--- config.mk ---
export PLATFORM = ihp-sg13g2
export DESIGN_NAME = throttle_rate_sched
export DESIGN_NICKNAME = d
export VERILOG_FILES = /design/src/rtl/throttle_rate_sched.sv
export SDC_FILE = /design/constraint.sdc
export NUM_CORES = 1
export LEC_CHECK = 0
export BUFFER_PORTS_ARGS = -buffer_cell sg13g2_buf_2
export CAP_MARGIN = 20
export CORE_UTILIZATION = 50
export CTS_CLUSTER_DIAMETER = 200
export DETAILED_ROUTE_END_ITERATION = 8
export PLACE_DENSITY = 0.67
export SLEW_MARGIN = 20
export SYNTH_ARGS = -nofsm -noshare
export SYNTH_HDL_FRONTEND = slang
export SYNTH_SLANG_ARGS = --single-unit
--- constraint.sdc ---
create_clock -name CLK_50 -period 4.3 [get_ports CLK_50]
set_input_delay 0.43 -clock CLK_50 [delete_from_list [all_inputs] [get_ports CLK_50]]
set_output_delay 0.43 -clock CLK_50 [all_outputs]
set_load 0.01 [all_outputs]
--- src/rtl/throttle_rate_sched.sv ---
// -----------------------------------------------------------------------------
// throttle_rate_sched
//
// Throttle-level scheduler between the debounced up/down buttons and the
// slow-clock output. Button steps and an external set-point command update a
// requested level (target_num). The applied level (freq_num) then ramps toward
// the target one step at a time. Two rules limit each step:
//   - a minimum dwell time must pass after the previous step, and
//   - the step commits only on a falling slow_clk boundary.
// Because of the second rule, every emitted slow_clk period is complete.
//
// Handshake: a command transfers on a CLK_50 edge where cmd_valid && cmd_ready.
// cmd_ready is high only while the scheduler is settled: the FSM is idle and
// freq_num == target_num. A command that is not accepted is simply not taken.
// The requester may hold cmd_valid high until it sees cmd_ready.
//
// Ports
//   CLK_50      in   system clock
//   reset       in   synchronous, active-low reset
//   up_req      in   one-cycle pulse, target +1 (saturating)
//   dn_req      in   one-cycle pulse, target -1 (saturating)
//   cmd_valid   in   external set-point valid
//   cmd_level   in   external set-point level (clamped to NUM_LEVELS-1)
//   cmd_ready   out  command accepted this cycle when cmd_valid is high
//   target_num  out  requested level
//   freq_num    out  applied (committed) level
//   slow_clk    out  throttled clock, 50% duty, held 0 at level 0
//   tick        out  one-cycle pulse in the first cycle slow_clk reads 1
//   busy        out  ramp in progress
//   state_dbg   out  FSM state (0 idle, 1 dwell, 2 wait for edge)
// -----------------------------------------------------------------------------
module throttle_rate_sched #(
  parameter int NUM_LEVELS = 6,
  parameter int LEVEL_W    = 3,
  parameter int BASE_HALF  = 3_125_000,
  parameter int STEP_DWELL = 25_000_000,
  parameter int CNT_W      = 32
) (
  input  logic               CLK_50,
  input  logic               reset,
  input  logic               up_req,
  input  logic               dn_req,
  input  logic               cmd_valid,
  input  logic [LEVEL_W-1:0] cmd_level,
  output logic               cmd_ready,
  output logic [LEVEL_W-1:0] target_num,
  output logic [LEVEL_W-1:0] freq_num,
  output logic               slow_clk,
  output logic               tick,
  output logic               busy,
  output logic [1:0]         state_dbg
);

  typedef enum logic [1:0] {
    IDLE      = 2'd0,
    DWELL     = 2'd1,
    WAIT_EDGE = 2'd2
  } state_t;

  localparam logic [LEVEL_W-1:0] MAX_LEVEL = LEVEL_W'(NUM_LEVELS - 1);
  localparam logic [LEVEL_W-1:0] LEVEL_ONE = LEVEL_W'(1);
  localparam logic [CNT_W-1:0]   DWELL_MAX = CNT_W'(STEP_DWELL);
  localparam logic [CNT_W-1:0]   HALF_TOP  = CNT_W'(BASE_HALF);
  localparam logic [CNT_W-1:0]   CNT_ONE   = CNT_W'(1);

  state_t             state;
  logic [CNT_W-1:0]   half_cnt;
  logic [CNT_W-1:0]   dwell_cnt;
  logic [CNT_W-1:0]   half_last;
  logic [LEVEL_W-1:0] cmd_clamped;
  logic [LEVEL_W-1:0] next_target;
  logic [LEVEL_W-1:0] step_level;
  logic               cmd_accept;
  logic               dwell_done;
  logic               level_match;
  logic               at_boundary;
  logic               commit;

  assign busy      = (state != IDLE) || (freq_num != target_num);
  assign cmd_ready = !busy;
  assign state_dbg = state;

  always_comb begin
    // The half period doubles for each level below the top one.
    // At level 0 this value is not used, because the counter is held there.
    half_last   = (HALF_TOP << (MAX_LEVEL - freq_num)) - CNT_ONE;
    dwell_done  = (dwell_cnt == DWELL_MAX);
    level_match = (freq_num == target_num);

    // Level 0 has no running clock, so it can leave at any time.
    // Otherwise the last cycle of the high phase is the falling boundary.
    at_boundary = (freq_num == '0) || (slow_clk && (half_cnt == half_last));
    commit      = (state == WAIT_EDGE) && !level_match && at_boundary;

    // The direction is taken from the target at the commit itself.
    // A target that was redirected mid-ramp is therefore followed.
    step_level  = (target_num > freq_num) ? (freq_num + LEVEL_ONE)
                                          : (freq_num - LEVEL_ONE);

    cmd_clamped = (cmd_level > MAX_LEVEL) ? MAX_LEVEL : cmd_level;
    cmd_accept  = cmd_valid && cmd_ready;

    // A command wins over the buttons. Both buttons pressed together cancel.
    next_target = target_num;
    if (cmd_accept) begin
      next_target = cmd_clamped;
    end else if (up_req && !dn_req) begin
      if (target_num != MAX_LEVEL) begin
        next_target = target_num + LEVEL_ONE;
      end
    end else if (dn_req && !up_req) begin
      if (target_num != '0) begin
        next_target = target_num - LEVEL_ONE;
      end
    end
  end

  always_ff @(posedge CLK_50) begin
    if (!reset) begin
      state      <= IDLE;
      target_num <= '0;
      freq_num   <= '0;
      half_cnt   <= '0;
      slow_clk   <= 1'b0;
      tick       <= 1'b0;
      // The dwell counter starts full, so the first step needs no dwell.
      dwell_cnt  <= DWELL_MAX;
    end else begin
      target_num <= next_target;
      tick       <= 1'b0;

      // Half-period counter and slow clock.
      // A commit restarts the low phase at the new level.
      if (commit) begin
        freq_num <= step_level;
        half_cnt <= '0;
        slow_clk <= 1'b0;
      end else if (freq_num == '0) begin
        half_cnt <= '0;
        slow_clk <= 1'b0;
      end else if (half_cnt == half_last) begin
        half_cnt <= '0;
        slow_clk <= !slow_clk;
        tick     <= !slow_clk;
      end else begin
        half_cnt <= half_cnt + CNT_ONE;
      end

      // Dwell counter: counts from the last commit and saturates.
      if (commit) begin
        dwell_cnt <= '0;
      end else if (!dwell_done) begin
        dwell_cnt <= dwell_cnt + CNT_ONE;
      end

      // Ramp sequencer
      case (state)
        IDLE: begin
          if (!level_match) begin
            state <= dwell_done ? WAIT_EDGE : DWELL;
          end
        end
        DWELL: begin
          if (level_match) begin
            state <= IDLE;
          end else if (dwell_done) begin
            state <= WAIT_EDGE;
          end
        end
        WAIT_EDGE: begin
          // The ramp may have become unnecessary, or the step committed.
          // In both cases the sequencer returns to IDLE.
          if (level_match || at_boundary) begin
            state <= IDLE;
          end
        end
        default: begin
          state <= IDLE;
        end
      endcase
    end
  end

endmodule

## After elaboration in Yosys (flattened, before gate mapping)

Index checks and enable logic that the tools add are counted.

- Shift operators: 1
- $mul: 0
- Divide/modulo/power cells: 0
- Reductions and logical operators: 26
- $add $sub $neg: 8
- Bitwise operators: 2
- Muxes and demuxes: 15
- Equality and inequality tests: 12
- Order comparisons: 2

Operator list:

| cell | number |
|---|---|
| 32-bit by 1-bit adder with 32-bit output, second input constant | 2 |
| 25-bit two-way mux | 2 |
| 32-bit by 25-bit equality test with 1-bit output, second input constant | 1 |
| 32-bit equality test | 1 |
| 22-bit by 3-bit left shift with 32-bit output, first input constant | 1 |
| 32-bit by 1-bit subtractor with 32-bit output, second input constant | 1 |
| 3-bit two-way mux | 7 |
| 2-bit two-way mux | 5 |
| 3-bit nonzero test | 3 |
| 4-bit OR reduction | 2 |
| 3-bit by 1-bit adder with 3-bit output, second input constant | 2 |
| 1-bit logical AND | 6 |
| 3-bit inequality test, second input constant | 2 |
| 2-bit case mux with 3 select lines | 1 |
| 3-bit AND reduction | 2 |
| 3-bit by 1-bit subtractor with 3-bit output, second input constant | 2 |
| 1-bit logical NOT | 5 |
| 2-bit by 1-bit inequality test with 1-bit output, second input constant | 2 |
| 3-bit equality test | 1 |
| 3-bit greater-than comparator | 1 |
| 3-bit greater-than comparator, second input constant | 1 |
| 3-bit logical NOT | 1 |
| 1-bit logical OR | 3 |
| 3-bit by 2-bit inequality test with 1-bit output, second input constant | 1 |
| 10 further kinds | 11 |

- Memories: 0
- Bits in registers: 74
- Memory bits (writable): 0
- Latch bits: 0
- Bits in read-only memories: 0
- Word-level logic and storage cells: 74

## Logic depth before layout (Yosys ltp)

Gate-level depths: netlist of run 1.

- Word-level depth: 9
- Depth in mapped cells: 13
- Depth with buffers taken out: 7

## Worst setup path after synthesis of run 1

OpenSTA, ideal clock, no wires.

- Kind: register to register
- Start: register dwell_cnt[0]
- End: register dwell_cnt[31]
- Arrival time: 1.663 ns
- Setup slack: 2.510 ns
- Stages on the path, launching flop included: 11
- Setup time: 0.127 ns
- Buffers on the path: 3
- Path through: dfrbpq_1 buf_8 nand4_1 nor4_2 and4_1 buf_8 and4_1 buf_8 nand4_1 nand3b_1 a21oi_1

- Word-level cells in the longest chain between the ends: 1
- Elaborated cells on any way between the ends: 2
- Classes of those cells: add/sub: 1; eq/ne: 1

RTL lines:

| what | line | text |
|---|---|---|
| start, declared | 68 | `logic [CNT_W-1:0] dwell_cnt;` |
| start signal, assigned | 153 | `dwell_cnt <= dwell_cnt + CNT_ONE;` |
| 32-bit by 1-bit adder with 32-bit output / 32-bit by 25-bit equality test with 1-bit output (equally long branches) | 153, 87 |  |

Several ways; a longest one is shown, not always the timed one.
A chain may end at the register's enable or synchronous reset.

## Worst setup path in the final report of run 1

- Start: register freq_num[2]
- End: register half_cnt[7]

- Word-level cells in the longest chain between the ends: 8
- Elaborated cells on any way between the ends: 12
- Classes of those cells: add/sub: 2; eq/ne: 2; shift: 1; reduce/logical: 7

RTL lines:

| what | line | text |
|---|---|---|
| start, declared | 47 | `output logic [LEVEL_W-1:0] freq_num,` |
| start signal, assigned | 135 | `freq_num <= step_level;` |
| 3-bit subtractor | 86 | `half_last = (HALF_TOP << (MAX_LEVEL - freq_num)) - CNT_ONE;` |
| 22-bit by 3-bit left shift with 32-bit output | 86 |  |
| 32-bit by 1-bit subtractor with 32-bit output | 86 |  |
| 32-bit equality test | 92, 141 |  |
| 1-bit logical AND | 92 | `at_boundary = (freq_num == '0) \|\| (slow_clk && (half_cnt == half_last));` |
| 1-bit logical OR | 92 |  |
| 1-bit logical AND | 93 | `commit = (state == WAIT_EDGE) && !level_match && at_boundary;` |
| 4-bit OR reduction (no source line) (*) | n/a |  |
| end signal, assigned | 146 | `half_cnt <= half_cnt + CNT_ONE;` |
| end, declared | 67 | `logic [CNT_W-1:0] half_cnt;` |

Every way passes the cells marked *; elsewhere a longest branch is shown, timed or not.

==> results.md, run 1 <==
Status:
- The run finished, with violations left.
- The final reports fail on max-fanout violations.

Min path:
- The number of cells on the worst hold path is 3.
- The startpoint identified for the worst hold timing path is cmd_valid.
- The worst-case hold path end point is target_num[2].
- The min-delay analysis places its worst path in the category in -> reg.

STA:
- The final number of setup-violating endpoints is 0.
- The routed design could run at a clock period as short as 2.663 ns.
- The number of max-fanout violations in the final report came to 1.
- The final total negative setup slack is 0 ns.
- The clock arrives with 0.003674 ns of skew.
- The number of pins exceeding their max-slew limit in the final report came to 0.
- The hold violation total from the final report is 0.
- The post-route fraction of the period consumed by the critical path is 61.92%.
- Based on the critical path, the design can be clocked at up to 0.3756 GHz.
- The max-slew headroom at the worst pin is 81.52%.
- Setup repair after global routing left no endpoint under its margin.
- At the pin with the least slew margin, the transition time is 0.4635 ns.
- The minimum setup slack in the final design is 1.637 ns.

Synthesis:
- The cell with the most instances after synthesis is sg13g2_nor2_1.
- The most used flip-flop cell after synthesis is sg13g2_dfrbpq_1.
- Summed over all instances, the cell type with the most area after synthesis is sg13g2_dfrbpq_1.
- The portion of synthesized cell area occupied by the leading cell type is 42.46%.
- Ranked by total cell area, the synthesized netlist is headed by sg13g2_dfrbpq_1 42%, sg13g2_nor2_1 6.9%, sg13g2_xnor2_1 5.8%.
- In this run, synthesis produced a sequential element count of 74.
- The commonest cells after synthesis are 81 x sg13g2_nor2_1, 74 x sg13g2_dfrbpq_1, 39 x sg13g2_buf_1.
- The average size of a mapped cell is 14.85 sq um.
- Of the synthesized area, sequential elements account for 42.46%.
- After technology mapping, the gate count stands at 575.
- After synthesis the cells add up to 8539 sq um.
- The number of different library cells in the post-synthesis netlist is 31.
- The count of synthesis-stage warnings from yosys is 1.

Setup path:
- The maximum fanout count along the critical path is 8.
- STA puts the critical path data required time at 4.51 ns.
- The number of cells on the worst reg-to-reg path is 12.
- The reg-to-reg critical path startpoint is freq_num[2].
- The setup slack of the most critical reg-to-reg path is 1.64 ns.
- The worst setup path is launched from a register.
- In this run the critical register-to-register path is captured at half_cnt[7].
- The arrival time reported for the critical path endpoint is 2.87 ns.
- The element type at the critical path end is a register.
- The critical path in this run is classified as reg -> reg.

GRT:
- The via count of the first global-routing pass is 3938.
- The Metal2 usage in global routing is 17.26%.
- The initial antenna violation count came to 0.
- Global routing used 11.36% of the available Metal3 tracks.
- Entering global routing, the biggest net connects 17 pins.
- The first global-routing pass estimated 23.10 mm of wire.
- Metal2 is the most crowded layer.
- In the global route stage, Metal4 resource usage came out at 0%.
- In the global route stage, overall resource usage came out at 6.988%.
- The total congestion overflow after global routing is 0.

Layout:
- The diode insertion count for antenna repair is 0.
- The fill cell total of the finished layout is 935.
- The area added between synthesis and finish is 10.37%.
- The area of all placed cells without fillers is 9424 sq um.
- The final standard cell utilization of the core is 56.37%.
- The count of nets after finishing is 672.
- The post-route netlist has 5.689% of its cells at a drive strength greater than 1.
- After the flow finishes, the layout carries non-filler instances totaling 668.

Route:
- The post-detailed-route wirelength per cell is 20.53 um.
- In the routed design, unresolved DRC markers number 0.
- The vias after detailed routing is 3968.
- The detailed router put a total of 7.025 mm of wire on Metal2.
- In the detailed route, the total length drawn on Metal3 is 6.190 mm.
- The first routing iteration left 266 violations.
- The final antenna-violating net count is 0.
- For this run, the detailed router's first-pass iteration total came to 4.
- The routed length on Metal4 is 498 um.
- The final layout contains routed wiring with a total length of 13.71 mm.
- The post-detailed-route via-to-cell ratio is 5.940.

Power:
- In this run the static leakage power is 491.5 nW.
- In this run the power density over the cells is 189.2 nW/um^2.
- The maximum ir drop on the vdd rail is 2372 uV.

CTS:
- After clock tree synthesis, the flow added hold-fix buffers numbering 0.
- The clock net sink count is 74.
- The latest clock arrival within the worst-skew pair is 0.33 ns.
- The root buffer cell chosen for the clock tree is sg13g2_buf_4.
- The H-tree was split into 4 levels.
- The CTS tree is built.
- In this run the post-CTS setup repair buffer count came out at 0.
- The number of buffers on the longest clock path is 2.
- The number of clock buffers added by TritonCTS is 17.
- The clock transition at the register clock pins on the worst setup and hold paths after CTS is 0.04 ns.
- In this run, post-CTS repair resized a total of 0 instances.

Floorplanning:
- The area of the core is 16720 sq um.
- The chip height is 165.7 um.
- The number of top-level pins is 20.
- The effective utilization at floorplan is 51.07%.
- Row generation in the floorplan step produced 34 rows.
- The tap cell count is 0.
- The floorplan die area is 27450 sq um.
- In this run the horizontal extent of the chip is 165.7 um.

Placed design:
- At the end of routability-driven placement, the weighted congestion stood at 0.4640.
- In this run the tool buffered the top-level ports with 19 buffer cells.
- After detailed placement, the total cell area comes to 8999 sq um.
- After detailed placement, the design holds a cell count of 645.
- Prior to clock tree synthesis, the placed netlist has a worst setup slack of 1.656 ns.
- The half-perimeter wire length of the detailed placement result is 10.63 mm.

Run:
- Max-cap violations in this run came to 0.
-- final cells by class --
class	instances	area, sq um	share of cell area, %
multi-input cells	427	4333	45.98
flip-flops and latches	74	3625	38.47
tie cells	74	537.1	5.699
clock buffers	17	391.9	4.159
repair buffers	49	390.1	4.139
inverters	21	114.3	1.213
clock inverters	6	32.66	0.3466
-- logic make-up (layout without fill, tap and decap cells) --
| group | Yosys count | count (layout) | synth area share (%) |
|---|---|---|---|
| flip-flops | 74 | 74 | 42.46 |
| buffers and inverters | 73 | 93 | 6.715 |
| other | 1 | 74 | 0.08500 |
| AND/OR/NAND/NOR | 268 | 268 | 28.09 |
| XOR/XNOR | 64 | 64 | 10.88 |
| multiplexers | 4 | 4 | 0.8500 |
| AO/OA/AOI/OAI | 91 | 91 | 10.92 |
-- where the power goes --
group          internal, mW  total (mW)  switching [mW]
combinational         0.126       0.293           0.167
sequential            0.983        1.02          0.0342
clock                 0.284       0.473           0.189
-- flip-flops by register name (all words and copies together), names as in the netlist --
| register | count |
|---|---|
| dwell_cnt | 32 |
| half_cnt | 32 |
| freq_num | 3 |
| target_num | 3 |
| state_dbg | 2 |
| slow_clk | 1 |
| tick | 1 |
-- metrics by stage --
step	hold slack, ns	power, mW
6_report	0.2958	1.783
5_1_grt	0.2654	1.869
4_1_cts	0.2821	1.796
2_1_floorplan	0.2806	1.238
3_5_place_dp	0.3121	1.319
3_3_place_gp	0.2938	1.311
-- cells in the final DEF (no fill, tap or decap), types with 6 or more instances in the layout --
master,synthesis,routed
sg13g2_a21o_1,13,13
sg13g2_a21oi_1,25,25
sg13g2_a221oi_1,9,9
sg13g2_a22oi_1,6,6
sg13g2_and2_1,12,12
sg13g2_and4_1,8,8
sg13g2_buf_1,39,30
sg13g2_buf_2,9,19
sg13g2_buf_8,4,16
sg13g2_dfrbpq_1,74,74
sg13g2_inv_1,21,27
sg13g2_nand2_1,37,37
sg13g2_nand2b_1,15,15
sg13g2_nand3_1,29,29
sg13g2_nand4_1,24,24
sg13g2_nor2_1,81,81
sg13g2_nor2b_1,19,19
sg13g2_nor3_1,10,10
sg13g2_nor4_1,11,11
sg13g2_o21ai_1,38,38
sg13g2_or2_1,6,6
sg13g2_tiehi,1,74
sg13g2_xnor2_1,34,34
sg13g2_xor2_1,30,30
-- worst max-delay path by stage --
stage / from / end / slack, ns
6_report: freq_num[2] / half_cnt[7] / 1.64
5_1_grt: freq_num[2] / half_cnt[1] / 1.29
4_1_cts: freq_num[2] / half_cnt[7] / 1.63
3_5_place_dp: freq_num[2] / half_cnt[7] / 1.66
3_3_place_gp: freq_num[2] / half_cnt[1] / 1.75
2_1_floorplan: dwell_cnt[0] / dwell_cnt[31] / 2.51
-- layer usage --
metal	up-vias	part of all wire [%]
Metal5	-	0
Metal4	0	3.6
Metal3	97	45
Metal2	1763	51
Metal1	2108	-
-- worst max-delay path, cell delays in order, from the launching register on --
cell and delay [ns]:
sg13g2_dfrbpq_1 0.24, sg13g2_buf_1 0.18, sg13g2_buf_1 0.20, sg13g2_nor2b_1 0.21, sg13g2_and4_1 0.20, sg13g2_o21ai_1 0.07
sg13g2_a221oi_1 0.20, sg13g2_nand4_1 0.30, sg13g2_buf_1 0.20, sg13g2_o21ai_1 0.32, sg13g2_buf_1 0.19, sg13g2_buf_1 0.17
sg13g2_nor2_1 0.07
(Power assumes the default switching activity.)
==> run 2: changes to the inputs <==
- ABC_AREA: unset -> 1
- PLACE_DENSITY: 0.67 -> 0.68
- clock period: 4.3 -> 2.75 ns (I/O delays scaled with it)
==> results.md, run 2 <==
Layout:
- Leaving out fill and tap cells, the most frequent cells in the layout are 99 x sg13g2_inv_1, 78 x sg13g2_nor2_1, 74 x sg13g2_dfrbpq_1, 74 x sg13g2_tiehi, 63 x sg13g2_nand2_1.
- For this run, the post-layout net count is 672.
- The finished layout holds 668 standard cells, fillers aside.
- The share of final-layout standard cells stronger than drive strength 1 is 8.832%.
- The diode insertion count for antenna repair is 0.
- The area growth from synthesis to layout is 14.39%.
- Leaving out fill and tap cells, the most frequent cell in the layout is sg13g2_inv_1.
- The largest registers in the layout are dwell_cnt (32), half_cnt (32).

Setup path:
- The worst register-to-register path begins at dwell_cnt[0].
- The endpoint identified for the worst register-to-register timing path is dwell_cnt[31].
- The arrival time reported for the critical path endpoint is 2.63 ns.
- By startpoint and endpoint, the worst setup path is classified as reg -> reg.
- In this run the worst path has a maximum fanout of 4.
- Counting cells, the worst reg-to-reg path comes to 18.
- STA classifies the critical path endpoint as a register.
- In this run the worst setup path begins at dwell_cnt[0].
- The data required time of the worst path is 2.96 ns.
- The worst setup path is launched from a register.
- The setup slack of the most critical reg-to-reg path is 0.33 ns.

GRT:
- The total track usage is 6.893%.
- The first-pass GRT wire length is 20.75 mm.
- The via count of the first global-routing pass was 3541.
- The total congestion overflow after global routing is 0.
- The initial antenna violation count is 0.
- The pin count of the biggest net entering global routing is 17.

Status:
- The flow ran to the end, but the final reports show violations.
- The checks that failed: max-fanout violations.

CTS:
- The later pin in the worst-skew pair is clocked with a latency of 0.33 ns.
- TritonCTS built the clock tree.
- The H-tree generated during clock tree synthesis spans 4 levels.
- Clock-pin slew was measured on the worst setup and hold paths at 0.03 ns.
- Clock tree synthesis found a total of 74 sinks.
- The number of CTS-inserted buffers is 17.
- The clock passes through at most 2 buffers.
- The number of resized instances in the post-cts repair step is 0.
- The cell sitting at the root of the clock tree is a sg13g2_buf_4.

Placed design:
- In this run the tool buffered the top-level ports with 19 buffer cells.
- The instance count after placement with tap cells included is 640.
- The routability congestion estimate is 0.4504.
- The half-perimeter wire length of the detailed placement result is 9.795 mm.

STA:
- The worst pin sits at a relative slew slack of 83.10%.
- The hold violation total from the final report was 0.
- Setup violations remaining at the end of the flow were counted as 0.
- The maximum clock frequency is 0.4135 GHz.
- For the pin with the worst max-slew slack, the measured transition is 0.4238 ns.
- The final critical path takes up 87.94% of the cycle.
- Setup repair after global routing left no endpoint under its margin.
- The minimum clock period is 2.418 ns.
- The final total negative setup slack is 0 ns.
- The number of max-fanout violations in the final report is 1.
- The number of pins exceeding their max-slew limit in the final report is 0.
- The worst clock skew on the final layout is 0.003897 ns.

Floorplanning:
- The initialized floorplan defines 32 standard-cell rows.
- The number of top-level pins is 20.
- The floorplan die area is 25150 sq um.
- Once the floorplan was initialized, standard cells occupied 51.39% of the core.
- The floorplan step set the die width to 158.6 um.
- The chip height is 158.6 um.
- In this run the standard cell core region covers 14860 sq um.
- For this floorplan the total number of well-tap instances is 0.

Power:
- The design draws 2.915 mW.
- The power density over the cells is 333.6 nW/um^2.
- The reported leakage power is 415.1 nW.
- The maximum ir drop on the vdd rail is 5648 uV.

Synthesis:
- The cell accounting for the most synthesized area is sg13g2_dfrbpq_1.
- The post-synthesis instance area is 7639 sq um.
- After synthesis, flip-flops and latches occupy 47.46% of the total area.
- Ranked by total cell area, the synthesized netlist is headed by sg13g2_dfrbpq_1 47%, sg13g2_nor2_1 7.4%, sg13g2_nor3_1 6.7%.
- The count of synthesis-stage warnings from yosys is 1.
- Ranked by instance count, the synthesized netlist is headed by 93 x sg13g2_inv_1, 78 x sg13g2_nor2_1, 74 x sg13g2_dfrbpq_1.
- The count of state elements after synthesis is 74.
- In this run the biggest area consumer among cell types represents 47.46% of the synthesized area.
- The compound-gate portion of the synthesized area is 7.980%.
- The xor/xnor share of the synthesized area is 2.470%.
- Of the total synthesized cell area, the portion taken by AND, OR, NAND and NOR gates is 32.83%.
- The most common cell in the synthesized netlist is sg13g2_inv_1.
- The post-synthesis mux area share is 0%.
- The average size of a mapped cell is 13.89 sq um.
- The main combinational cell family by area after synthesis is simple AND/OR/NAND/NOR gates.
- The most used flip-flop cell after synthesis is sg13g2_dfrbpq_1.
- The number of standard cells after synthesis is 550.
- Synthesis instantiated 32 different standard cells from the library.

Min path:
- The kind of path behind the tightest hold check is in -> reg.
- The worst-case hold path end point is target_num[2].
- The launch point of the worst hold path is reset.
- Along the worst hold path, the cell count comes to 3.

Route:
- The first detailed-routing pass took 4 iterations.
- After detailed routing, the number of remaining DRC violations is 0.
- The post-detailed-route via-to-cell ratio is 5.322.
- The number of DRC markers in iteration 0 is 173.
- Wires add up to 12.25 mm.
- Dividing the detail-routed wire length by the instance count gives 18.33 um.
- Once detail routing completed, the nets flagged for antenna violations numbered 0.
- The routed layout has 3555 vias.

Run:
- The tool flagged a number of max-cap violations equal to 0.
run 2: cell types whose count changed in the layout (fill, tap and decap cells not counted), sizes merged, moves of 13 or more:
| cell | change |
|---|---|
| xnor2 | -23 |
| nor3 | +52 |
| xor2 | -28 |
| inv | +74 |
| o21ai | -13 |
| nand2 | +32 |
run 2: routing by layer:
layer   GRT usage (%)  vias up  wire [um]
Metal1              -     2009          -
Metal2          18.78     1482       7235
Metal3          9.884       64       4726
Metal4              0        0        284
Metal5              0        -          0
run 2: report_power, final:
part	internal (mW)	total [mW]	switching [mW]
Clock	0.444	0.729	0.285
Combinational	0.209	0.553	0.344
Sequential	1.57	1.63	0.0650
run 2: final cells by class:
class                   instances  area, sq um
fillers                       825         6125
flip-flops and latches         74         3625
multi-input cells             362         3306
tie cells                      74        537.1
inverters                      95        520.7
clock buffers                  17        391.9
repair buffers                 40        324.8
clock inverters                 6        32.66
run 2: cells by family (layout without fill, tap and decap cells):
group | count (synthesis) | after routing
xor+xnor | 13 | 13
buf+inv | 113 | 158
flops | 74 | 74
compound gates | 65 | 65
other cells | 1 | 74
simple gates | 284 | 284
run 2: how the worst max path moves through the flow:
stage	endpoint	slack, ns
4_1_cts	dwell_cnt[31]	0.27
2_1_floorplan	half_cnt[14]	0.59
6_report	dwell_cnt[31]	0.33
3_5_place_dp	dwell_cnt[31]	0.29
3_3_place_gp	dwell_cnt[31]	0.34
5_1_grt	dwell_cnt[31]	0.01
run 2: critical path, stage by stage (launching register included):
cell,delay [ns]
sg13g2_dfrbpq_1,0.21
sg13g2_nand2_2,0.07
sg13g2_nor2b_2,0.09
sg13g2_nand2_2,0.07
sg13g2_nor2b_2,0.08
sg13g2_nand2_2,0.08
sg13g2_nor2_2,0.09
sg13g2_nand2_2,0.09
sg13g2_nor3_2,0.13
sg13g2_nand3_1,0.19
sg13g2_nor3_2,0.14
sg13g2_nand3_1,0.17
sg13g2_nor2_2,0.09
sg13g2_nand2_2,0.09
sg13g2_nor2b_2,0.09
sg13g2_nand3_1,0.17
sg13g2_nor4_2,0.20
sg13g2_nand3_1,0.15
sg13g2_a21oi_1,0.09
run 2: through the flow:
stage	util (%)	area, sq um	hold slack (ns)	worst slack (ns)
2_1_floorplan	-	8168	0.2452	0.5875
3_3_place_gp	55.69	8277	0.2570	0.3438
3_5_place_dp	55.69	8277	0.2632	0.2884
4_1_cts	58.54	8702	0.1321	0.2660
5_1_grt	58.79	8738	0.1318	0.01228
6_report	58.79	8738	0.1453	0.3316
run 2: timing repair:
item                                   in CTS  in global routing
setup endpoints to repair                   0                  2
hold buffers                                0                  0
endpoints found under the hold margin       0                  0
setup buffers                               0                  5
==> run 3: changes to the inputs <==
- CORE_ASPECT_RATIO: unset -> 1.1
==> results.md, run 3 (synthesized netlist as in run 2, its figures left out) <==
STA:
- The tightest hold path in the finished design has a slack of 0.1296 ns.
- Summed over all failing endpoints, the final setup total negative slack is 0 ns.
- Between clock sinks in the finished design, the worst skew comes to 0.004532 ns.
- The number of max-fanout violations in the final report was 1.
- The worst-margin pin slew is 0.3784 ns.
- Setup repair after global routing left no endpoint under its margin.
- The number of pins exceeding their max-slew limit in the final report was 0.
- The hold violation total from the final report is 0.
- The minimum clock period is 2.425 ns.
- The worst path meets setup with 0.3255 ns of slack.
- Setup violations remaining at the end of the flow were counted as 0.
- The maximum clock frequency is 0.4125 GHz.
- The max-slew headroom at the worst pin is 84.91%.
- The post-route fraction of the period consumed by the critical path is 88.16%.

Route:
- The final antenna-violating net count is 0.
- The DRC violation count after routing is 0.
- After detailed routing, the average wire length per cell comes to 19.28 um.
- The final route contains 3772 vias.
- The number of DRC markers in iteration 0 is 228.
- The pre-antenna-repair detailed-routing pass consisted of 5 iterations.
- Wires add up to 12.84 mm.
- Using the TritonRoute via totals, the vias-per-cell ratio works out to 5.664.

Placed design:
- Timing analysis after detailed placement gives a worst setup slack of 0.3018 ns.
- Once placement finished, the instance area stood at 8286 sq um.
- The routability congestion estimate is 0.4397.
- The HPWL after detailed placement is 10.00 mm.
- The number of port buffers is 19.

Floorplanning:
- The number of top-level pins is 20.
- The tap cell count is 0.
- The chip height is 164.6 um.
- The standard-cell row count is 33.
- The die is 152.9 um wide.
- The area of the core is 14610 sq um.
- The initial utilization of the core area, before any placement, comes to 52.29%.
- The floorplan die area is 25160 sq um.

Setup path:
- The reg-to-reg critical path startpoint is dwell_cnt[0].
- Along the worst path, the maximum fanout reaches 4.
- Tracing the worst setup path back leads to its startpoint at dwell_cnt[0].
- At the worst endpoint, the arrival time is 2.64 ns.
- The type of the setup path with the least slack is reg -> reg.
- STA classifies the critical path endpoint as a register.
- The kind of start point of the critical path is a register.
- STA puts the critical path data required time at 2.97 ns.

Power:
- The reported leakage power is 400.9 nW.
- In this run, the combinational gates consume 18.8% of the power.
- The power density over the cells is 335.5 nW/um^2.
- Per report_power, the clock group accounts for 25.4% of the total.
- The net switching share of the total power is 24.11%.
- The internal portion of the total power is 2.223 mW.
- The sequential power share is 55.8%.
- The switching power of the nets is 0.7066 mW.
- The maximum ir drop on the vdd rail is 2737 uV.
- The total power after layout is 2.930 mW.

CTS:
- The number of H-tree levels is 4.
- The number of resized instances in the post-cts repair step is 0.
- The number of hold buffers added after CTS is 0.
- The number of buffers on the longest clock path is 2.
- The later pin in the worst-skew pair is clocked with a latency of 0.34 ns.
- Once the clock tree was built, the setup fixing pass inserted 0 buffers.
- The number of CTS-inserted buffers is 17.
- The clock net sink count is 74.
- The clock transition at the register clock pins on the worst setup and hold paths after CTS is 0.03 ns.
- The buffer cell driving the clock tree root is sg13g2_buf_4.
- TritonCTS built the clock tree.

GRT:
- Entering global routing, the biggest net connects 17 pins.
- The first-pass GRT wire length is 21.55 mm.
- The initial antenna violation count is 0.
- The via count of the first global-routing pass is 3668.
- The total congestion overflow after global routing is 0.
- The total track usage is 7.452%.

Layout:
- The library cells used most frequently in the layout, excluding fill and tap cells, are 99 x sg13g2_inv_1, 78 x sg13g2_nor2_1, 74 x sg13g2_dfrbpq_1, 74 x sg13g2_tiehi, 63 x sg13g2_nand2_1.
- Of the cells placed in the final design, the portion with a size suffix greater than 1 is 9.159%.
- The area added between synthesis and finish is 14.32%.
- The count of nets after finishing is 670.
- The area of all placed cells without fillers is 8733 sq um.
- The diode insertion count for antenna repair is 0.
- Leaving out fill and tap cells, the most frequent cell in the layout is sg13g2_inv_1.
- In the final layout, the registers with the most flip-flops are dwell_cnt (32), half_cnt (32).

Min path:
- The kind of path behind the tightest hold check is in -> reg.
- The startpoint identified for the worst hold timing path is reset.

Status:
- The final reports fail on max-fanout violations.
- The flow ran to the end, but the final reports show violations.

Run:
- The tool flagged a number of max-cap violations equal to 0.
run 3: cell types whose count changed in the layout (fill, tap and decap cells not counted):
| cell | delta |
|---|---|
| sg13g2_buf_1 | -4 |
| sg13g2_buf_2 | +1 |
| sg13g2_buf_4 | +1 |
run 3: final timing paths:
path	slack, ns	cells past startpoint	end
max reg2reg	0.33	18	dwell_cnt[31]
min reg2reg	0.27	1	half_cnt[0]
max	0.33	18	dwell_cnt[31]
min	0.13	3	target_num[0]
run 3: per-layer routing:
| metal | global-route usage, % | routed length, um |
|---|---|---|
| Metal4 | 0.1874 | 603 |
| Metal2 | 21.35 | 7177 |
| Metal3 | 9.920 | 5059 |
| Metal5 | 0 | 0 |
run 3: cell type report:
class                      instances  area, sq um
multi-input combinational        362         3306
tie                               74        537.1
fill                             799         5877
sequential                        74         3625
timing repair buffer              38        319.3
clock inverter                     6        32.66
inverter                          95        520.7
clock buffer                      17        391.9
run 3: critical path, cell delays in order (launching register included):
cell	delay (ns)
sg13g2_dfrbpq_1	0.22
sg13g2_nand2_2	0.07
sg13g2_nor2b_2	0.09
sg13g2_nand2_2	0.07
sg13g2_nor2b_2	0.08
sg13g2_nand2_2	0.08
sg13g2_nor2_2	0.09
sg13g2_nand2_2	0.09
sg13g2_nor3_2	0.15
sg13g2_nand3_1	0.17
sg13g2_nor3_2	0.14
sg13g2_nand3_1	0.18
sg13g2_nor2_2	0.10
sg13g2_nand2_2	0.09
sg13g2_nor2b_2	0.08
sg13g2_nand3_1	0.18
sg13g2_nor4_2	0.20
sg13g2_nand3_1	0.15
sg13g2_a21oi_1	0.08
run 3: stage by stage:
step                      utilization [%]  cells
after CTS                           59.62    664
final                               59.77    666
after detailed placement            56.72    641
after global placement              56.72    641
after floorplan                         -    623
after global routing                59.77    666
run 3: power groups by stage:
| stage | logic, mW | clock network (mW) | registers (mW) |
|---|---|---|---|
| 3_5_place_dp | 0.548 | 0 | 1.65 |
| 2_1_floorplan | 0.437 | 0 | 1.62 |
| 3_3_place_gp | 0.541 | 0 | 1.65 |
| 4_1_cts | 0.552 | 0.760 | 1.64 |
| 6_report | 0.550 | 0.744 | 1.64 |
| 5_1_grt | 0.626 | 0.805 | 1.65 |
